This design was run with a modified .lib file in place of the original IHP SG13G2 PDK's. Gate delays, capacitances and power were changed (see the excerpt below), so these are not the results of the original IHP SG13G2. The PDK's .lef, .gds and wire RC files are unchanged.

$ cat config.mk
export PLATFORM = ihp-sg13g2
export DESIGN_NAME = rx_pkt_fifo
export DESIGN_NICKNAME = d
export VERILOG_FILES = /design/src/rtl/rx_pkt_fifo.sv
export SDC_FILE = /design/constraint.sdc
export NUM_CORES = 1
export LEC_CHECK = 0
export BUFFER_PORTS_ARGS = -buffer_cell sg13g2_buf_4
export CORE_MARGIN = 18
export CORE_UTILIZATION = 30
export DETAILED_ROUTE_END_ITERATION = 8
export LIB_FILES = /design/modified/sg13g2_stdcell_typ_1p20V_25C.lib
export PLACE_DENSITY = 0.51
export SETUP_SLACK_MARGIN = 0.2
export SLEW_MARGIN = 5
export SYNTH_ARGS = -nofsm -noshare
export SYNTH_HDL_FRONTEND = slang
export SYNTH_SLANG_ARGS = --single-unit
$ cat constraint.sdc
create_clock -name clk -period 1.3 [get_ports clk]
set_input_delay 0 -clock clk [delete_from_list [all_inputs] [get_ports clk]]
set_output_delay 0 -clock clk [all_outputs]
set_load 0.03 [all_outputs]
$ cat src/rtl/rx_pkt_fifo.sv
`default_nettype none
// ============================================================================
// Module   : rx_pkt_fifo
// Purpose  : Packetising receive FIFO placed directly after the UART receiver.
//            Each received byte is parked in a one-entry staging register
//            until the next event shows whether it ends a packet. A second
//            byte pushes it with last=0; an end-of-packet strobe pushes it
//            with last=1. Entries go into a flop-based first-word-fall-through
//            FIFO whose head is presented on out_*.
// Ports    : clk, rst_n          - clock, asynchronous active-low reset
//            in_valid/in_data    - one-cycle byte strobe and byte
//            in_eop              - one-cycle end-of-packet strobe
//            out_valid/out_data/out_last/out_ready - FWFT head handshake
//            level               - FIFO occupancy (staging register excluded)
//            pkt_avail           - at least one complete packet is buffered
//            overflow/ovf_clr    - sticky drop flag and its clear
// Revision : 1.0 - initial release
// ============================================================================
module rx_pkt_fifo #(
  parameter int DEPTH = 16,
  // Derived pointer width; must stay at its default.
  parameter int AW    = $clog2(DEPTH)
) (
  input  logic          clk,
  input  logic          rst_n,
  input  logic          in_valid,
  input  logic [7:0]    in_data,
  input  logic          in_eop,
  output logic          out_valid,
  output logic [7:0]    out_data,
  output logic          out_last,
  input  logic          out_ready,
  output logic [AW:0]   level,
  output logic          pkt_avail,
  output logic          overflow,
  input  logic          ovf_clr
);

  localparam logic [AW:0] c_full_level = (AW+1)'(DEPTH);

  // Storage: {last, byte}
  logic [8:0]    r_mem [DEPTH];
  logic [AW-1:0] r_wr_ptr;
  logic [AW-1:0] r_rd_ptr;
  logic [AW:0]   r_level;
  logic [AW:0]   r_pkt_cnt;
  logic [7:0]    r_stage_data;
  logic          r_stage_full;
  logic          r_overflow;

  logic          w_push;
  logic          w_push_last;
  logic          w_pop;
  logic          w_full;
  logic          w_push_ok;
  logic          w_drop;
  logic          w_pkt_inc;
  logic          w_pkt_dec;

  // A push only ever drains the staging register, so it needs a full stage
  // plus either a new byte (evicts it) or an end-of-packet (terminates it).
  // An eop arriving with an empty stage is deliberately ignored.
  assign w_push      = r_stage_full & (in_valid | in_eop);
  assign w_push_last = in_eop;

  assign out_valid   = (r_level != '0);
  assign w_pop       = out_valid & out_ready;
  assign w_full      = (r_level == c_full_level);

  // A simultaneous pop frees the slot the push needs, so a full FIFO still
  // accepts the entry in that case.
  assign w_push_ok   = w_push & (~w_full | w_pop);
  assign w_drop      = w_push & w_full & ~w_pop;

  assign out_data    = r_mem[r_rd_ptr][7:0];
  // Masked with out_valid so stale memory never shows last=1 when empty.
  assign out_last    = out_valid & r_mem[r_rd_ptr][8];

  assign w_pkt_inc   = w_push_ok & w_push_last;
  assign w_pkt_dec   = w_pop & out_last;

  assign level       = r_level;
  assign pkt_avail   = (r_pkt_cnt != '0);
  assign overflow    = r_overflow;

  // Entry storage carries no reset; validity is tracked by the pointers.
  always_ff @(posedge clk) begin
    if (w_push_ok) begin
      r_mem[r_wr_ptr] <= {w_push_last, r_stage_data};
    end
  end

  // Staging register
  always_ff @(posedge clk or negedge rst_n) begin
    if (!rst_n) begin
      r_stage_data <= '0;
      r_stage_full <= 1'b0;
    end else if (in_valid) begin
      r_stage_data <= in_data;
      r_stage_full <= 1'b1;
    end else if (in_eop) begin
      r_stage_full <= 1'b0;
    end
  end

  // Pointers and occupancy
  always_ff @(posedge clk or negedge rst_n) begin
    if (!rst_n) begin
      r_wr_ptr <= '0;
      r_rd_ptr <= '0;
      r_level  <= '0;
    end else begin
      if (w_push_ok) begin
        r_wr_ptr <= r_wr_ptr + 1'b1;
      end
      if (w_pop) begin
        r_rd_ptr <= r_rd_ptr + 1'b1;
      end
      case ({w_push_ok, w_pop})
        2'b10:   r_level <= r_level + 1'b1;
        2'b01:   r_level <= r_level - 1'b1;
        default: r_level <= r_level;
      endcase
    end
  end

  // Complete-packet counter
  always_ff @(posedge clk or negedge rst_n) begin
    if (!rst_n) begin
      r_pkt_cnt <= '0;
    end else begin
      case ({w_pkt_inc, w_pkt_dec})
        2'b10:   r_pkt_cnt <= r_pkt_cnt + 1'b1;
        2'b01:   r_pkt_cnt <= r_pkt_cnt - 1'b1;
        default: r_pkt_cnt <= r_pkt_cnt;
      endcase
    end
  end

  // Sticky overflow; a new drop wins over a same-cycle clear.
  always_ff @(posedge clk or negedge rst_n) begin
    if (!rst_n) begin
      r_overflow <= 1'b0;
    end else if (w_drop) begin
      r_overflow <= 1'b1;
    end else if (ovf_clr) begin
      r_overflow <= 1'b0;
    end
  end

endmodule
`default_nettype wire

$ cat ihp-sg13g2_excerpts/config.mk
# Excerpt of ihp-sg13g2/config.mk
# The design's config.mk overrides what is set with ?=.
export DONT_USE_CELLS += \
sg13g2_lgcp_1 \
sg13g2_sighold \
sg13g2_slgcp_1 \
sg13g2_dfrbp_2
export IO_PLACER_V ?= Metal2
export IO_PLACER_H ?= Metal3
export MIN_ROUTING_LAYER    ?= Metal2
export MAX_ROUTING_LAYER    ?= Metal5
$ cat ihp-sg13g2_excerpts/tech.lef
# Excerpt of ihp-sg13g2/lef/sg13g2_tech.lef
LAYER Metal1
  TYPE ROUTING ;
  DIRECTION HORIZONTAL ;
  PITCH 0.42 ;
  WIDTH 0.16 ;
END Metal1
LAYER Metal2
  TYPE ROUTING ;
  DIRECTION VERTICAL ;
  PITCH 0.48 ;
  WIDTH 0.20 ;
END Metal2
LAYER Metal3
  TYPE ROUTING ;
  DIRECTION HORIZONTAL ;
  PITCH 0.42 ;
  WIDTH 0.20 ;
END Metal3
LAYER Metal4
  TYPE ROUTING ;
  DIRECTION VERTICAL ;
  PITCH 0.48 ;
  WIDTH 0.20 ;
END Metal4
LAYER Metal5
  TYPE ROUTING ;
  DIRECTION HORIZONTAL ;
  PITCH 0.42 ;
  WIDTH 0.20 ;
END Metal5
# Excerpt of ihp-sg13g2/lef/sg13g2_stdcell.lef
SITE CoreSite
  CLASS CORE ;
  SIZE 0.48 BY 3.78 ;
END CoreSite
$ cat ihp-sg13g2_excerpts/setRC.tcl
# Excerpt of ihp-sg13g2/setRC.tcl
# kohm/um and pF/um, for estimates until the routed wires are extracted.
set_layer_rc -layer Metal2 -resistance 2.53519E-03 -capacitance 1.69121E-04
set_layer_rc -layer Metal3 -resistance 1.54329E-03 -capacitance 1.82832E-04
set_layer_rc -layer Metal4 -resistance 6.31424E-04 -capacitance 1.66454E-04
set_layer_rc -layer Metal5 -resistance 6.84051E-04 -capacitance 8.57431E-05
set_wire_rc -signal -resistance 2.07259E-03 -capacitance 1.73072E-04
set_wire_rc -clock -resistance 2.48603E-03 -capacitance 1.44812E-04
$ cat ihp-sg13g2_excerpts/modified/cells.lib
/* Modified .lib (not the original IHP SG13G2 values) */
/* An excerpt, not the whole library; the values are the modified ones that the flow read. Cells:
   for some kinds of gate, the type with the most instances after synthesis (run 1). It also covers
   part of the worst setup path after layout (run 1). Some of that path's arcs have their delay
   table, with only the index points near the path's slews and loads. Where several tables fit an
   arc's edges, the slowest sets its delay; tables that set no delay on this path are left out. The
   other tables are samples, cut to their first index points. Other cells, attributes and tables are
   omitted. */
/* /design/modified/sg13g2_stdcell_typ_1p20V_25C.lib (modified) */
library (sg13g2_stdcell_typ_1p20V_25C) {
  delay_model : table_lookup;
  capacitive_load_unit (1,pf);
  leakage_power_unit : "1pW";
  time_unit : "1ns";
  voltage_unit : "1V";
  nom_voltage : 1.2;
  power_lut_template (POWER_7x7ds1) {
    variable_1 : input_transition_time;
    variable_2 : total_output_net_capacitance;
  }
  lu_table_template (TIMING_DELAY_7x7ds1) {
    variable_1 : input_net_transition;
    variable_2 : total_output_net_capacitance;
  }
  power_lut_template (passive_POWER_7x1ds1) {
    variable_1 : input_transition_time;
  }
  cell (sg13g2_a21oi_1) {
    area : 9.072;
    cell_leakage_power : 43.5013;
    pin (Y) {
      direction : "output";
      function : "!((A1*A2)+B1)";
      timing () {
        related_pin : "A1";
        timing_sense : negative_unate;
        timing_type : combinational;
        cell_rise (TIMING_DELAY_7x7ds1) {
          index_1 ("0.0186, 0.0966");
          index_2 ("0.001, 0.0234, 0.039");
          values ( \
            "0.0337753, 0.128666, 0.19349", \
            "0.0523064, 0.152037, 0.217166" \
          );
        }
      }
    }
    pin (A1) {
      direction : "input";
      capacitance : 0.00298378;
    }
    pin (A2) {
      direction : "input";
      capacitance : 0.003019;
    }
    pin (B1) {
      direction : "input";
      capacitance : 0.00284951;
    }
  }
  cell (sg13g2_and2_1) {
    area : 9.072;
    cell_leakage_power : 55.044;
    pin (X) {
      direction : "output";
      function : "(A*B)";
      timing () {
        related_pin : "A";
        timing_sense : positive_unate;
        timing_type : combinational;
        cell_rise (TIMING_DELAY_7x7ds1) {
          index_1 ("0.0186, 0.0966");
          index_2 ("0.001, 0.0234");
          values ( \
            "0.0643086, 0.13103", \
            "0.0955326, 0.163198" \
          );
        }
      }
    }
    pin (A) {
      direction : "input";
      capacitance : 0.00170352;
    }
    pin (B) {
      direction : "input";
      capacitance : 0.0016992;
    }
  }
  cell (sg13g2_buf_1) {
    area : 7.2576;
    cell_leakage_power : 91.5631;
    pin (X) {
      direction : "output";
      function : "A";
      internal_power () {
        related_pin : "A";
        rise_power (POWER_7x7ds1) {
          index_1 ("0.0186, 0.0966, 0.174");
          index_2 ("0.001, 0.0234, 0.039");
          values ( \
            "0.00868592, 0.00930912, 0.00929311", \
            "0.00827344, 0.00878425, 0.00890098", \
            "0.00833118, 0.00870591, 0.00871901" \
          );
        }
      }
    }
    pin (A) {
      direction : "input";
      capacitance : 0.00205968;
    }
  }
  cell (sg13g2_buf_2) {
    area : 9.072;
    pin (X) {
      direction : "output";
      function : "A";
      timing () {
        related_pin : "A";
        timing_sense : positive_unate;
        timing_type : combinational;
        cell_rise (TIMING_DELAY_7x7ds1) {
          index_1 ("0.0186, 0.0966");
          index_2 ("0.001, 0.0468");
          values ( \
            "0.044294, 0.0996996", \
            "0.0738716, 0.130131" \
          );
        }
      }
    }
    pin (A) {
      direction : "input";
      capacitance : 0.00238353;
    }
  }
  cell (sg13g2_dfrbpq_1) {
    area : 48.9888;
    cell_leakage_power : 342.046;
    pin (Q) {
      direction : "output";
      function : "IQ";
    }
    pin (CLK) {
      direction : "input";
      capacitance : 0.00288047;
      internal_power () {
        rise_power (passive_POWER_7x1ds1) {
          index_1 ("0.0186, 0.0966, 0.174");
          values ( \
            "0.0149132, 0.0143917, 0.0144273" \
          );
        }
      }
    }
    pin (D) {
      direction : "input";
      capacitance : 0.0014764;
    }
    pin (RESET_B) {
      direction : "input";
      capacitance : 0.00529013;
    }
    ff (IQ,IQN) {
      clear : "RESET_B'";
      clocked_on : "CLK";
      next_state : "D";
    }
  }
  cell (sg13g2_dfrbpq_2) {
    area : 50.8032;
    pin (Q) {
      direction : "output";
      function : "IQ";
      timing () {
        related_pin : "CLK";
        timing_sense : non_unate;
        timing_type : rising_edge;
        cell_rise (TIMING_DELAY_7x7ds1) {
          index_1 ("0.0186, 0.0966");
          index_2 ("0.001, 0.0468, 0.078");
          values ( \
            "0.164129, 0.23446, 0.277148", \
            "0.200927, 0.271249, 0.313905" \
          );
        }
      }
    }
    pin (CLK) {
      direction : "input";
      capacitance : 0.00289022;
    }
    pin (D) {
      direction : "input";
      capacitance : 0.00148021;
    }
    pin (RESET_B) {
      direction : "input";
      capacitance : 0.00533595;
    }
    ff (IQ,IQN) {
      clear : "RESET_B'";
      clocked_on : "CLK";
      next_state : "D";
    }
  }
  cell (sg13g2_inv_1) {
    area : 5.4432;
    cell_leakage_power : 42.8422;
    pin (Y) {
      direction : "output";
      function : "!(A)";
      timing () {
        related_pin : "A";
        timing_sense : negative_unate;
        timing_type : combinational;
        cell_rise (TIMING_DELAY_7x7ds1) {
          index_1 ("0.0186, 0.0966");
          index_2 ("0.001, 0.0234, 0.039");
          values ( \
            "0.0146009, 0.0602768, 0.0909773", \
            "0.0282817, 0.0904391, 0.122363" \
          );
        }
      }
    }
    pin (A) {
      direction : "input";
      capacitance : 0.00209324;
    }
  }
  cell (sg13g2_mux2_1) {
    area : 18.144;
    cell_leakage_power : 125.633;
    pin (X) {
      direction : "output";
      function : "(!S*A0)+(S*A1)";
      timing () {
        related_pin : "S";
        timing_sense : negative_unate;
        timing_type : combinational;
        when : "(A0 * !A1)";
        cell_rise (TIMING_DELAY_7x7ds1) {
          index_1 ("0.0186, 0.0966");
          index_2 ("0.001, 0.0234");
          values ( \
            "0.105161, 0.168172", \
            "0.135465, 0.19857" \
          );
        }
      }
      internal_power () {
        related_pin : "S";
        rise_power (POWER_7x7ds1) {
          index_1 ("0.0186, 0.0966, 0.174");
          index_2 ("0.001, 0.0234");
          values ( \
            "0.0186981, 0.0194822", \
            "0.01851, 0.0192543", \
            "0.0184457, 0.0190441" \
          );
        }
      }
    }
    pin (A0) {
      direction : "input";
      capacitance : 0.00189077;
    }
    pin (A1) {
      direction : "input";
      capacitance : 0.00196153;
    }
    pin (S) {
      direction : "input";
      capacitance : 0.00343421;
    }
  }
  cell (sg13g2_nand2_1) {
    area : 7.2576;
    cell_leakage_power : 51.1847;
    pin (Y) {
      direction : "output";
      function : "!(A*B)";
    }
    pin (A) {
      direction : "input";
      capacitance : 0.0026262;
    }
    pin (B) {
      direction : "input";
      capacitance : 0.00271009;
    }
  }
  cell (sg13g2_nand3_1) {
    area : 9.072;
    pin (Y) {
      direction : "output";
      function : "!(A*B*C)";
      timing () {
        related_pin : "A";
        timing_sense : negative_unate;
        timing_type : combinational;
        cell_rise (TIMING_DELAY_7x7ds1) {
          index_1 ("0.0186, 0.0966, 0.174");
          index_2 ("0.001, 0.0234");
          values ( \
            "0.0233129, 0.0813424", \
            "0.0448577, 0.120455", \
            "0.0555487, 0.151536" \
          );
        }
      }
    }
    pin (A) {
      direction : "input";
      capacitance : 0.00262059;
    }
    pin (B) {
      direction : "input";
      capacitance : 0.00273864;
    }
    pin (C) {
      direction : "input";
      capacitance : 0.00271104;
    }
  }
  cell (sg13g2_nor2_1) {
    area : 7.2576;
    cell_leakage_power : 62.1926;
    pin (Y) {
      direction : "output";
      function : "!(A+B)";
      timing () {
        related_pin : "A";
        timing_sense : negative_unate;
        timing_type : combinational;
        cell_rise (TIMING_DELAY_7x7ds1) {
          index_1 ("0.0186, 0.0966");
          index_2 ("0.001, 0.0234");
          values ( \
            "0.0331388, 0.136604", \
            "0.0518324, 0.161192" \
          );
        }
      }
    }
    pin (A) {
      direction : "input";
      capacitance : 0.00246295;
    }
    pin (B) {
      direction : "input";
      capacitance : 0.00236444;
    }
  }
  cell (sg13g2_o21ai_1) {
    area : 9.072;
    cell_leakage_power : 93.7136;
    pin (Y) {
      direction : "output";
      function : "!((A1+A2)*B1)";
      timing () {
        related_pin : "A1";
        timing_sense : negative_unate;
        timing_type : combinational;
        cell_rise (TIMING_DELAY_7x7ds1) {
          index_1 ("0.0186, 0.0966");
          index_2 ("0.001, 0.0234, 0.039");
          values ( \
            "0.0528048, 0.176665, 0.261477", \
            "0.0753252, 0.202265, 0.287301" \
          );
        }
      }
    }
    pin (A1) {
      direction : "input";
      capacitance : 0.0032704;
    }
    pin (A2) {
      direction : "input";
      capacitance : 0.00324038;
    }
    pin (B1) {
      direction : "input";
      capacitance : 0.00311334;
    }
  }
  cell (sg13g2_or3_1) {
    area : 12.7008;
    cell_leakage_power : 53.6461;
    pin (X) {
      direction : "output";
      function : "(A+B+C)";
      timing () {
        related_pin : "A";
        timing_sense : positive_unate;
        timing_type : combinational;
        cell_rise (TIMING_DELAY_7x7ds1) {
          index_1 ("0.0186, 0.0966");
          index_2 ("0.001, 0.0234, 0.039");
          values ( \
            "0.0748854, 0.153349, 0.204052", \
            "0.122313, 0.201233, 0.251891" \
          );
        }
      }
    }
    pin (A) {
      direction : "input";
      capacitance : 0.00179002;
    }
    pin (B) {
      direction : "input";
      capacitance : 0.00174406;
    }
    pin (C) {
      direction : "input";
      capacitance : 0.00165813;
    }
  }
  cell (sg13g2_tiehi) {
    area : 7.2576;
    cell_leakage_power : 32.517;
    pin (L_HI) {
      direction : "output";
      function : "1";
    }
  }
  cell (sg13g2_xnor2_1) {
    area : 14.5152;
    cell_leakage_power : 101.279;
    pin (Y) {
      direction : "output";
      function : "!(A^B)";
    }
    pin (A) {
      direction : "input";
      capacitance : 0.00494718;
    }
    pin (B) {
      direction : "input";
      capacitance : 0.00447771;
    }
  }
  cell (sg13g2_xor2_1) {
    area : 14.5152;
    pin (X) {
      direction : "output";
      function : "(A^B)";
      timing () {
        related_pin : "B";
        timing_sense : positive_unate;
        timing_type : combinational;
        when : "!A";
        cell_rise (TIMING_DELAY_7x7ds1) {
          index_1 ("0.0186, 0.0966, 0.174");
          index_2 ("0.001, 0.0234");
          values ( \
            "0.0711159, 0.19318", \
            "0.100867, 0.224994", \
            "0.121095, 0.245294" \
          );
        }
      }
    }
    pin (A) {
      direction : "input";
      capacitance : 0.00505584;
    }
    pin (B) {
      direction : "input";
      capacitance : 0.00451934;
    }
  }
}
# results with the modified .lib
### Yosys cells after proc, flatten, opt, wreduce, memory -nomap -nowiden

Memories as Yosys holds them, arrays and structs flattened.
Cells that the tools add are included.

| word-level totals | value |
|---|---|
| flip-flop bits (word level) | 28 |
| memories kept | 1 |
| bits of input ports | 14 |
| RAM bits | 144 |
| output and inout bits | 17 |

| operators by class | value |
|---|---|
| reductions and logical operators | 6 |
| multiplexer cells | 8 |
| bitwise operators | 12 |
| equal/unequal tests | 5 |
| add/subtract/negate cells | 6 |

Memory list:

| name | words | bits a word | rd ports | clocked after memory_dff | write ports | line | text |
|---|---|---|---|---|---|---|---|
| r_mem | 16 | 9 | 1 | 0 | 1 | 42 | `logic [8:0] r_mem [DEPTH];` |

Operators by type and width:

| cell | count |
|---|---|
| 5-bit case mux with 2 select lines | 2 |
| 5-bit by 1-bit adder with 5-bit output, second input constant | 2 |
| 5-bit nonzero test | 2 |
| 5-bit by 1-bit subtractor with 5-bit output, second input constant | 2 |
| 4-bit by 1-bit adder with 4-bit output, second input constant | 2 |
| 1-bit bitwise AND | 8 |
| 2-bit nonzero test | 4 |
| 1-bit 2-to-1 mux | 6 |
| 5-bit == test, second input constant | 1 |
| 2-bit by 1-bit == test with 1-bit output, second input constant | 2 |
| 2-bit == test, second input constant | 2 |
| 1-bit NOT | 2 |
| 1-bit OR | 2 |

### Longest topological paths before layout

Gate-level depths: netlist (run 1).

| depth | value |
|---|---|
| depth in word-level cells | 7 |
| gate-level depth with buffers | 9 |

### Worst setup path after synthesis (run 1)

No wires, ideal clock.

| path | value |
|---|---|
| kind | reg2reg |
| start point | register r_level[0] (netlist: level[0]) |
| end point | register r_pkt_cnt[2] |
| setup time | 0.120 ns |
| data arrival time | 1.032 ns |
| data required time | 1.180 ns |
| stages on the path, launching flop included | 9 |
| slack | 0.148 ns |
| buffers on the path | 2 |
| period minus slack after synthesis | 1.152 ns |
| path through | dfrbpq_1 > buf_8 > nor3_2 > nand3_1 > and3_1 > buf_4 > or3_1 > mux2_1 > xnor2_1 |

| between the ends | value |
|---|---|
| word-level cells in the longest chain between the ends | 7 |

Ends and longest elaborated chain:

| item | line | text |
|---|---|---|
| start: declaration | 45 | `logic [AW:0] r_level;` |
| start signal: assignment | 120 | `2'b10: r_level <= r_level + 1'b1;` |
| start signal: assignment | 121 | `2'b01: r_level <= r_level - 1'b1;` |
| start signal: assignment | 122 | `default: r_level <= r_level;` |
| 5-bit nonzero test or 5-bit == test (tied branches) | 66, 68 |  |
| 1-bit bitwise AND or 1-bit NOT (tied branches) | 67, 72 |  |
| 1-bit OR | 72 | `assign w_push_ok = w_push & (~w_full \| w_pop);` |
| 1-bit bitwise AND | 72 |  |
| 1-bit bitwise AND | 79 | `assign w_pkt_inc = w_push_ok & w_push_last;` |
| 2-bit by 1-bit == test with 1-bit output or 2-bit == test (tied branches) | 132 | `case ({w_pkt_inc, w_pkt_dec})` |
| 5-bit case mux with 2 select lines or 2-bit nonzero test (tied branches) | -- |  |
| end signal: assignment | 133 | `2'b10: r_pkt_cnt <= r_pkt_cnt + 1'b1;` |
| end signal: assignment | 134 | `2'b01: r_pkt_cnt <= r_pkt_cnt - 1'b1;` |
| end signal: assignment | 135 | `default: r_pkt_cnt <= r_pkt_cnt;` |
| end: declaration | 46 | `logic [AW:0] r_pkt_cnt;` |

Several ways; a longest one is shown, not always the timed one.
A chain may end at the register's enable or synchronous reset.

### Final worst setup path (run 1)

| path | value |
|---|---|
| start point | register r_rd_ptr[0] |
| end point | register r_pkt_cnt[3] |

| between the ends | value |
|---|---|
| word-level cells in the longest chain between the ends | 5 |

Ends and longest elaborated chain:

| item | line | text |
|---|---|---|
| start: declaration | 44 | `logic [AW-1:0] r_rd_ptr;` |
| start signal: assignment | 117 | `r_rd_ptr <= r_rd_ptr + 1'b1;` |
| memory read 16 x 9 bit * | -- |  |
| 1-bit bitwise AND * | 77 | `assign out_last = out_valid & r_mem[r_rd_ptr][8];` |
| 1-bit bitwise AND * | 80 | `assign w_pkt_dec = w_pop & out_last;` |
| 2-bit by 1-bit == test with 1-bit output or 2-bit == test (tied branches) | 132 |  |
| 5-bit case mux with 2 select lines or 2-bit nonzero test (tied branches) | -- |  |

Mark *: on every way between the ends. The rest lies on a longest branch, timed or not.

### Use of the excerpt's cells after synthesis (run 1)

Instances and area:

| cell type | count | area of all instances (um^2) |
|---|---|---|
| dfrbpq_1 | 172 | 8426.1 |
| mux2_1 | 167 | 3030.0 |
| buf_1 | 31 | 225.0 |
| buf_2 | 23 | 208.7 |
| nand2_1 | 16 | 116.1 |
| nor2_1 | 15 | 108.9 |
| o21ai_1 | 13 | 117.9 |
| xnor2_1 | 11 | 159.7 |
| nand3_1 | 10 | 90.7 |
| a21oi_1 | 9 | 81.6 |
| xor2_1 | 6 | 87.1 |
| inv_1 | 4 | 21.8 |
| and2_1 | 3 | 27.2 |
| or3_1 | 2 | 25.4 |
| tiehi | 1 | 7.3 |
| types not in the excerpt (15) | 74 | 1818.0 |
| all cells | 557 | 14551.5 |

### Cell delays on the worst setup path of the routed design (run 1)

Loads are pin plus wire capacitance. Wire resistance can move a delay away from a plain table lookup.

| start of the path | value |
|---|---|
| kind | reg2reg |
| clock arrival at the launching flip-flop | 0.2728 ns |

Arcs:

| cell type | arc | edges | input wire delay (ns) | input slew (ns) | fanout | load (pF) | arc delay (ns) | arrival at the output (ns) |
|---|---|---|---|---|---|---|---|---|
| dfrbpq_2 | CLK->Q | rise->rise | 0.0000 | 0.0230 | 3 | 0.0237 | 0.2010 | 0.4738 |
| buf_1 | A->X | rise->rise | 0.0003 | 0.0587 | 1 | 0.0052 | 0.0624 | 0.5366 |
| buf_2 | A->X | rise->rise | 0.0000 | 0.0250 | 2 | 0.0111 | 0.0589 | 0.5955 |
| mux4_1 | S0->X | rise->fall | 0.0000 | 0.0265 | 1 | 0.0048 | 0.1933 | 0.7889 |
| mux2_1 | A0->X | fall->fall | 0.0000 | 0.0390 | 2 | 0.0121 | 0.1295 | 0.9184 |
| nand3_1 | A->Y | fall->rise | 0.0003 | 0.0550 | 1 | 0.0068 | 0.0506 | 0.9693 |
| nand2_2 | A->Y | rise->fall | 0.0001 | 0.0501 | 5 | 0.0237 | 0.0819 | 1.0513 |
| mux2_1 | S->X | fall->rise | 0.0004 | 0.0762 | 1 | 0.0055 | 0.1403 | 1.1919 |
| xor2_1 | B->X | rise->rise | 0.0000 | 0.0387 | 1 | 0.0028 | 0.0886 | 1.2806 |

| end of the path | value |
|---|---|
| data arrival time | 1.2806 ns |
| data required time | 1.4489 ns |
| slack | 0.1684 ns |

# results with the modified .lib
==> impl_metrics.env, run 1 <==
export IMPL_ys_seq_area_share_pct=57.9
export IMPL_rows=58
export IMPL_final_fill_count=2862
export IMPL_synthTopCellsByArea="dfrbpq_1 58%, mux2_1 21%, mux4_1 9.7%, buf_1 1.5%, buf_2 1.4%"
export IMPL_dr_pass1_iters=4
export IMPL_final_nets=864
export IMPL_grt_pass1_wl_mm=41.0
export IMPL_remaining_drc_errors=0
export IMPL_slew_headroom_pct=89.6
export IMPL_syn_area_per_cell_um2=26.1
export IMPL_place_hpwl_mm=19.4
export IMPL_rsz0062_at_grt="yes"
export IMPL_p_leak_nw=1140
export IMPL_reg2reg_slack_ps=170
export IMPL_fin_setup_tns_ps=0
export IMPL_ios=31
export IMPL_grt_use_total_pct=5.59
export IMPL_layout_min_cycle_time_ps=1130
export IMPL_required_ps=1450
export IMPL_outcome="finished with violations"
export IMPL_fin_crit_sh_pct=87.1
export IMPL_regToRegStartpoint="r_rd_ptr[0]"
export IMPL_final_cells=860
export IMPL_drt_initial_drc_count=241
export IMPL_cap_violations=0
export IMPL_fmax_mhz=884
export IMPL_drv_fanout=1
export IMPL_cts_clk_slew_worst_paths_ps=20
export IMPL_synthToLayoutAreaGrowth_pct=29.4
export IMPL_hold_path_class="in2reg"
export IMPL_ir_drop_mv=35.3
export IMPL_cts_tree="built"
export IMPL_crit_type="reg2reg"
export IMPL_drive_above_1_share_pct=19.3
export IMPL_cp_arrival_ps=1280
export IMPL_diodes=0
export IMPL_wirelength_mm=27.2
export IMPL_grt_start_max_net_pins=17
export IMPL_worstReg2RegEnd="r_pkt_cnt[3]"
export IMPL_die_w_um=256
export IMPL_clock_root_buffer="buf_8"
export IMPL_cp_end_kind="flop"
export IMPL_synth_seq_cells=172
export IMPL_reg2regPathDepth=8
export IMPL_p_per_area_nw_per_um2=1770
export IMPL_holdPathEnd="r_stage_full"
export IMPL_cts_buffers=49
export IMPL_vias=4932
export IMPL_place_inst=753
export IMPL_ant_nets=0
export IMPL_taps=0
export IMPL_whs_path_depth=3
export IMPL_synth_warnings=1
export IMPL_power_mw=33.3
export IMPL_synth_area_um2=14600
export IMPL_gp_congestion=0.454
export IMPL_vias_per_cell=5.73
export IMPL_fin_skew_ps=6.35
export IMPL_setup_violations=0
export IMPL_cts_path_max_buffers=3
export IMPL_clock_latency_ps=270
export IMPL_synthDistinctLibCells=30
export IMPL_drv_slew=0
export IMPL_die_h_um=256
export IMPL_grt_pass1_vias=5553
export IMPL_start_util_pct=30.2
export IMPL_port_buffers=30
export IMPL_coreArea_um2=48200
export IMPL_violations="fanout limit"
export IMPL_worstHoldStart="in_valid"
export IMPL_crit_fanout=5
export IMPL_synth_top_area_cell="dfrbpq_1"
export IMPL_htreeDepth=5
export IMPL_finalHoldViolCount=0
export IMPL_synth_top_area_share_pct=57.9
export IMPL_overflow=0
export IMPL_routedWlPerCell_um=31.6
export IMPL_worstMarginPinSlew_ps=260
export IMPL_finish_utilization_pct=39.1
export IMPL_startpoint_type="flop"
export IMPL_die_area_um2=65700
export IMPL_synthCells=557
export IMPL_antenna_found_initial=0
export IMPL_clock_sinks=172
[what timing repair did]
action	CTS	global route
setup buffers	21	10
hold buffers	15	0
endpoints found under the setup margin	156	163
gates resized for setup	58	39
hold endpoints to repair	17	0
gates cloned	0	0
pin swaps	13	7
[cell type report]
class | instances | area (µm²) | area share [%]
Clock buffer | 61 | 1680 | 8.91
Inverter | 4 | 21.8 | 0.116
Multi-Input combinational cell | 322 | 5630 | 29.9
Sequential cell | 172 | 8440 | 44.8
Tie cell | 144 | 1050 | 5.55
Timing Repair Buffer | 157 | 2010 | 10.7
[placed cells by master, fill, tap and decap left out, types with 10 or more instances in the layout]
| cell | count |
|---|---|
| buf_4 | 53 |
| dfrbpq_1 | 165 |
| mux4_1 | 37 |
| nand3_1 | 10 |
| tiehi | 144 |
| o21ai_1 | 13 |
| nor2_1 | 14 |
| buf_16 | 19 |
| buf_1 | 56 |
| dlygate4sd3_1 | 15 |
| mux2_1 | 167 |
| buf_8 | 50 |
| xnor2_1 | 11 |
| nand2_1 | 14 |
| buf_2 | 25 |
[power by group]
part	internal (mW)	switching, mW	total (mW)
clock	6.03	1.73	7.76
sequential	14.2	0.779	15.0
combinational	8.08	2.47	10.6
total	28.3	4.98	33.3
[metal layers]
metal | wire [µm] | up-vias | track usage, %
Metal1 | - | 2652 | -
Metal2 | 15000 | 2240 | 13.6
Metal3 | 12000 | 40 | 9.22
Metal4 | 191 | 0 | 0
Metal5 | 0 | - | 0
[worst max-delay path by stage]
stage,depth (start not counted),slack [ps],endpoint,start
6_report,8,170,r_pkt_cnt[3],r_rd_ptr[0]
3_5_place_dp,7,20,r_mem[8][5],level[2]
3_3_place_gp,7,20,r_mem[8][5],level[2]
4_1_cts,7,130,out_data[5],r_rd_ptr[0]
5_1_grt,7,70,out_data[7],r_rd_ptr[1]
2_1_floorplan,7,200,r_pkt_cnt[2],level[2]
[synth_stat cells, drive strengths merged]
cell    number
nand3       10
a21o         1
nand4        2
tiehi        1
or3          2
mux2       167
xor2         6
nor4         2
and3         2
o21ai       13
nor2b        8
dfrbpq     172
buf         58
a21oi        9
a22oi        1
nand2b       8
nor3         4
nor2        16
mux4        37
inv          4
and2         3
xnor2       11
nand2       17
nand3b       3
[logic make-up after synthesis]
family	after synthesis	share of synthesized area (%)
xor gates and xnor gates	17	1.70
muxes	204	30.5
other	1	0.0499
DFF	172	57.9
buffers and inverters	62	3.59
and+or+nand+nor	77	4.71
AOI/OAI and AO/OA	24	1.53
[worst max-delay path: stages, from the launching register on]
cell	delay, ps
dfrbpq_2	200
buf_1	60
buf_2	60
mux4_1	190
mux2_1	130
nand3_1	50
nand2_2	80
mux2_1	140
xor2_1	90
[state kept, by name, indices dropped and copies added, names as in the netlist]
name / cells
r_stage_data: 8
r_pkt_cnt: 5
r_stage_full: 1
r_mem: 144
r_wr_ptr: 4
overflow: 1
r_rd_ptr: 4
level: 5
[per-stage QoR]
step | setup slack, ps | area (µm²) | hold slack (ps)
after floorplan | 201 | 15600 | 95.1
after detailed placement | 23.8 | 16100 | 171
after global routing | 74.3 | 18800 | 79.3
after CTS | 129 | 18500 | 25.6
final | 168 | 18800 | 57.0
after global placement | 24.5 | 16100 | 172
Power figures use the tool's default switching activity.
==> run 2: changes to the inputs <==
--- a/config.mk
+++ b/config.mk
@@ -6,11 +6,11 @@
 export NUM_CORES = 1
 export LEC_CHECK = 0
 export BUFFER_PORTS_ARGS = -buffer_cell sg13g2_buf_4
-export CORE_MARGIN = 18
-export CORE_UTILIZATION = 30
+export CORE_MARGIN = 20
+export CORE_UTILIZATION = 60
 export DETAILED_ROUTE_END_ITERATION = 8
 export LIB_FILES = /design/modified/sg13g2_stdcell_typ_1p20V_25C.lib
-export PLACE_DENSITY = 0.51
+export PLACE_DENSITY = 0.86
 export SETUP_SLACK_MARGIN = 0.2
 export SLEW_MARGIN = 5
 export SYNTH_ARGS = -nofsm -noshare
# results with the modified .lib
==> run 2 against run 1 <==
Against the previous run: the flow still finishes with violations (fanout limit); sequential share of layout area decreased by 0.76 points; combinational power rose by 8%; die area is 42% lower; clock-buffer cell count is 1 higher; worst setup slack got worse by 94 ps; worst hold slack better by 110 ps; maximum frequency shrank 7.7%; wire length increased by 26%; cell count up 3.3%; via count increased by 22%; critical path depth is 1 lower; cell area up 1.8%; critical path type is now reg2out; largest cell class unchanged; largest power group unchanged.
==> impl_metrics.env, run 2 (synthesis results as in run 1) <==
export IMPL_taps=0
export IMPL_fmax_mhz=816
export IMPL_worstReg2RegEnd="r_pkt_cnt[3]"
export IMPL_grt_use_total_pct=10.2
export IMPL_internal_power_mw=28.7
export IMPL_cts_buffers=49
export IMPL_cts_path_max_buffers=3
export IMPL_cap_violations=0
export IMPL_layout_min_cycle_time_ps=1230
export IMPL_finalHoldViolCount=0
export IMPL_fin_crit_sh_pct=94.3
export IMPL_worstMarginPinSlew_ps=215
export IMPL_rsz0062_at_grt="yes"
export IMPL_cp_arrival_ps=1230
export IMPL_power_share_switching_pct=17.4
export IMPL_cts_clk_slew_worst_paths_ps=20
export IMPL_cts_tree="built"
export IMPL_violations="fanout limit"
export IMPL_startpoint_type="flop"
export IMPL_port_buffers=30
export IMPL_combinationalPowerShare_pct=33.2
export IMPL_cp_end_kind="output pin"
export IMPL_worstHoldStart="in_valid"
export IMPL_remaining_drc_errors=0
export IMPL_vias=6021
export IMPL_final_cell_mix="166 x mux2_1, 163 x dfrbpq_1, 144 x tiehi"
export IMPL_synthToLayoutAreaGrowth_pct=31.7
export IMPL_coreArea_um2=23500
export IMPL_crit_type="reg2out"
export IMPL_diodes=0
export IMPL_top_register="r_mem"
export IMPL_start_util_pct=61.9
export IMPL_die_h_um=196
export IMPL_overflow=0
export IMPL_ios=31
export IMPL_clock_root_buffer="buf_8"
export IMPL_die_w_um=196
export IMPL_power_mw=34.7
export IMPL_clock_power_share_pct=22.8
export IMPL_hold_path_class="in2reg"
export IMPL_power_switching_mw=6.02
export IMPL_reg2reg_slack_ps=100
export IMPL_drv_slew=0
export IMPL_ir_drop_mv=16.2
export IMPL_regToRegStartpoint="r_rd_ptr[1]"
export IMPL_largest_reg_flops=144
export IMPL_final_nets=891
export IMPL_ant_nets=0
export IMPL_drive_above_1_share_pct=21.6
export IMPL_crit_fanout=7
export IMPL_reg2regPathDepth=7
export IMPL_rows=40
export IMPL_grt_pass1_wl_mm=44.5
export IMPL_final_cells=888
export IMPL_place_hpwl_mm=18.0
export IMPL_clock_latency_ps=280
export IMPL_grt_start_max_net_pins=17
export IMPL_grt_pass1_vias=5834
export IMPL_p_per_area_nw_per_um2=1810
export IMPL_required_ps=1300
export IMPL_htreeDepth=5
export IMPL_p_seq_share_pct=44.0
export IMPL_holdPathEnd="r_stage_full"
export IMPL_place_inst=746
export IMPL_final_common_cell="mux2_1"
export IMPL_p_leak_nw=303
export IMPL_die_area_um2=38300
export IMPL_vias_per_cell=6.78
export IMPL_fin_skew_ps=8.38
export IMPL_reg_top3="r_mem x144, r_stage_data x8"
export IMPL_outcome="finished with violations"
export IMPL_antenna_found_initial=0
export IMPL_drv_fanout=1
export IMPL_whs_path_depth=3
export IMPL_clock_sinks=172
export IMPL_drt_initial_drc_count=604
export IMPL_routedWlPerCell_um=38.5
export IMPL_fin_setup_tns_ps=0
export IMPL_gp_congestion=0.476
export IMPL_setup_violations=0
export IMPL_wirelength_mm=34.2
export IMPL_slew_headroom_pct=91.4
export IMPL_dr_pass1_iters=5
run 2: cell types whose count changed in the layout (fill, tap and decap cells not counted), sizes merged:
cell,before,now
buf,203,232
dlygate4sd3,15,14
run 2: repair_timing:
item,CTS,global route
pin swaps,8,11
setup buffers,37,29
gates resized for setup,61,73
endpoints found under the setup margin,146,160
hold buffers,14,0
hold endpoints to repair,20,0
run 2: worst max-delay path by stage:
stage / from / endpoint / slack, ps / cells past startpoint
floorplan: level[2] / r_pkt_cnt[2] / 200 / 7
global placement: level[2] / r_mem[5][5] / 120 / 7
detailed placement: level[2] / r_mem[4][3] / 80 / 7
CTS: r_rd_ptr[0] / out_data[1] / 130 / 6
global route: r_rd_ptr[0] / out_data[3] / 6 / 7
finish: r_rd_ptr[0] / out_data[3] / 70 / 7
run 2: layer usage:
metal   global-route usage, %  routed length [µm]  vias up
Metal1                      -                   -     2689
Metal2                   28.1               18800     2944
Metal3                   13.8               12500      386
Metal4                  0.610                2940        2
Metal5                      0                  15        -
run 2: area by class of cell:
class                      count  area, µm²
tie                          144       1050
clock buffer                  62       1690
timing repair buffer         184       2280
multi-input combinational    322       5690
sequential                   172       8440
fill                         655       4350
inverter                       4       21.8
run 2: stage by stage:
stage	setup WS, ps	util [%]	hold slack (ps)	cell area, µm²
after floorplan	201	-	95.1	15600
after global placement	123	68.4	138	16100
after detailed placement	83.8	68.4	143	16100
after CTS	126	79.1	159	18600
after global routing	5.76	81.5	158	19200
final	74.1	81.5	166	19200
run 2: power by group through the flow:
| stage | clock network (mW) | logic, mW | registers [mW] |
|---|---|---|---|
| after floorplan | 0 | 7.89 | 14.7 |
| final | 7.91 | 11.5 | 15.3 |
| after detailed placement | 0 | 9.41 | 15.1 |
| after global placement | 0 | 9.25 | 15.0 |
| after global routing | 8.12 | 11.9 | 15.4 |
| after CTS | 7.78 | 10.5 | 15.0 |
run 2: worst max-delay path, cell delays in order (launching register included):
cell,delay [ps]
dfrbpq_2,190
buf_4,80
buf_8,80
mux4_1,220
nor2b_2,110
a21oi_1,30
o21ai_1,110
buf_4,120
==> run 3: changes to the inputs <==
--- a/config.mk
+++ b/config.mk
@@ -11,6 +11,7 @@
 export DETAILED_ROUTE_END_ITERATION = 8
 export LIB_FILES = /design/modified/sg13g2_stdcell_typ_1p20V_25C.lib
 export PLACE_DENSITY = 0.86
+export RECOVER_POWER = 25
 export SETUP_SLACK_MARGIN = 0.2
 export SLEW_MARGIN = 5
 export SYNTH_ARGS = -nofsm -noshare
# results with the modified .lib
==> run 3 against run 2 <==
Against the previous run: the flow still finishes with violations (fanout limit); global-route usage did not move; die area did not move; utilization fell by 0.39 points; cell count did not move; maximum frequency fell by 1.9%; clock skew fell by 1.1 ps; worst setup slack got worse by 24 ps; first-iteration DRC count fell by 5.6%; cell area fell by 0.47%; worst hold slack improved by 23 ps; non-clock buffer count did not move; critical path type is now reg2reg; largest cell class unchanged; largest power group unchanged; highest routed layer unchanged.
==> impl_metrics.env, run 3 (synthesis results as in run 1) <==
export IMPL_fin_setup_tns_ps=0
export IMPL_ant_nets=0
export IMPL_gp_congestion=0.476
export IMPL_finalHoldViolCount=0
export IMPL_reg_top3="r_mem x144, r_stage_data x8"
export IMPL_cts_clk_slew_worst_paths_ps=20
export IMPL_clock_root_buffer="buf_8"
export IMPL_wl_metal3_mm=12.5
export IMPL_finish_utilization_pct=81.1
export IMPL_final_cell_mix="166 x mux2_1, 164 x dfrbpq_1, 144 x tiehi"
export IMPL_cp_arrival_ps=1400
export IMPL_hold_path_class="in2reg"
export IMPL_p_per_area_nw_per_um2=1820
export IMPL_setup_violations=0
export IMPL_remaining_drc_errors=0
export IMPL_grt_pass1_vias=5834
export IMPL_place_hpwl_mm=18.0
export IMPL_top_register="r_mem"
export IMPL_place_inst=746
export IMPL_htreeDepth=5
export IMPL_violations="fanout limit"
export IMPL_grt_start_max_net_pins=17
export IMPL_die_w_um=196
export IMPL_diodes=0
export IMPL_clock_latency_ps=280
export IMPL_wirelength_mm=34.3
export IMPL_required_ps=1450
export IMPL_vias=6057
export IMPL_drive_above_1_share_pct=19.8
export IMPL_fin_crit_sh_pct=96.1
export IMPL_start_util_pct=61.9
export IMPL_wl_metal2_mm=18.9
export IMPL_outcome="finished with violations"
export IMPL_drt_initial_drc_count=570
export IMPL_final_fill_count=669
export IMPL_fmax_mhz=800
export IMPL_ir_drop_mv=17.2
export IMPL_grt_use_total_pct=10.2
export IMPL_cp_end_kind="flop"
export IMPL_largest_reg_flops=144
export IMPL_taps=0
export IMPL_slew_headroom_pct=91.2
export IMPL_grt_pass1_wl_mm=44.5
export IMPL_cap_violations=0
export IMPL_cts_buffers=49
export IMPL_final_common_cell="mux2_1"
export IMPL_die_h_um=196
export IMPL_crit_fanout=6
export IMPL_cts_path_max_buffers=3
export IMPL_dr_pass1_iters=5
export IMPL_startpoint_type="flop"
export IMPL_cts_tree="built"
export IMPL_rows=40
export IMPL_clock_sinks=172
export IMPL_overflow=0
export IMPL_top_layer_used="Metal5"
export IMPL_drv_fanout=1
export IMPL_antenna_found_initial=0
export IMPL_p_leak_nw=303
export IMPL_die_area_um2=38300
export IMPL_final_cells=888
export IMPL_drv_slew=0
export IMPL_worstMarginPinSlew_ps=221
export IMPL_finalWorstSetupSlack_ps=50.5
export IMPL_layout_min_cycle_time_ps=1250
export IMPL_rsz0062_at_grt="yes"
export IMPL_ios=31
export IMPL_power_mw=34.6
export IMPL_routedWlPerCell_um=38.6
export IMPL_wl_metal4_mm=2.86
export IMPL_port_buffers=30
export IMPL_vias_per_cell=6.82
export IMPL_post_place_ws_ps=83.8
export IMPL_fin_skew_ps=7.31
export IMPL_crit_type="reg2reg"
export IMPL_coreArea_um2=23500
export IMPL_final_nets=891
export IMPL_synthToLayoutAreaGrowth_pct=31.0
run 3: cell type report:
type | instances | area [µm²] | area share [%]
flip-flops and latches | 172 | 8440 | 44.3
multi-input cells | 322 | 5680 | 29.8
repair buffers | 184 | 2200 | 11.5
clock buffers | 62 | 1690 | 8.84
tie cells | 144 | 1050 | 5.48
inverters | 4 | 21.8 | 0.114
run 3: metal layers:
| metal | vias up | GRT usage [%] |
|---|---|---|
| Metal3 | 385 | 13.8 |
| Metal1 | 2686 | - |
| Metal5 | - | 0 |
| Metal2 | 2982 | 28.1 |
| Metal4 | 4 | 0.610 |
run 3: repair_timing:
action / CTS / global route
pin swaps: 8 / 11
hold endpoints to repair: 20 / 0
endpoints found under the setup margin: 146 / 160
cloned: 0 / 0
gates resized for setup: 61 / 73
hold buffers: 14 / 0
setup buffers: 37 / 29
run 3: final timing paths:
check | slack [ps] | depth (start not counted) | endpoint | start
max in group asynchronous | 750 | 3 | r_pkt_cnt[4] | rst_n
worst min register to register | 260 | 1 | r_pkt_cnt[4] | r_pkt_cnt[4]
min in group asynchronous | 290 | 2 | r_stage_full | rst_n
worst max-delay path | 50 | 9 | r_mem[15][1] | level[2]
worst min-delay path | 190 | 3 | r_stage_data[7] | in_data[7]
worst max register to register | 50 | 9 | r_mem[15][1] | level[2]
run 3: power by group:
group          switching (mW)  internal, mW
combinational            3.10          8.35
sequential               1.07          14.2
clock                    1.86          6.05
run 3: worst max-delay path: stages (launching register included):
cell      delay, ps
dfrbpq_2        180
nor3_1           40
buf_1            60
and3_1           80
nor2_1          130
nand3_1         140
buf_2           120
nor2_1          110
buf_4           120
mux2_1          150
run 3: metrics by stage:
step           instance area [µm²]  hold slack, ps
3_3_place_gp                 16100             138
4_1_cts                      18600             159
6_report                     19100             189
2_1_floorplan                15600            95.1
3_5_place_dp                 16100             143
5_1_grt                      19100             169
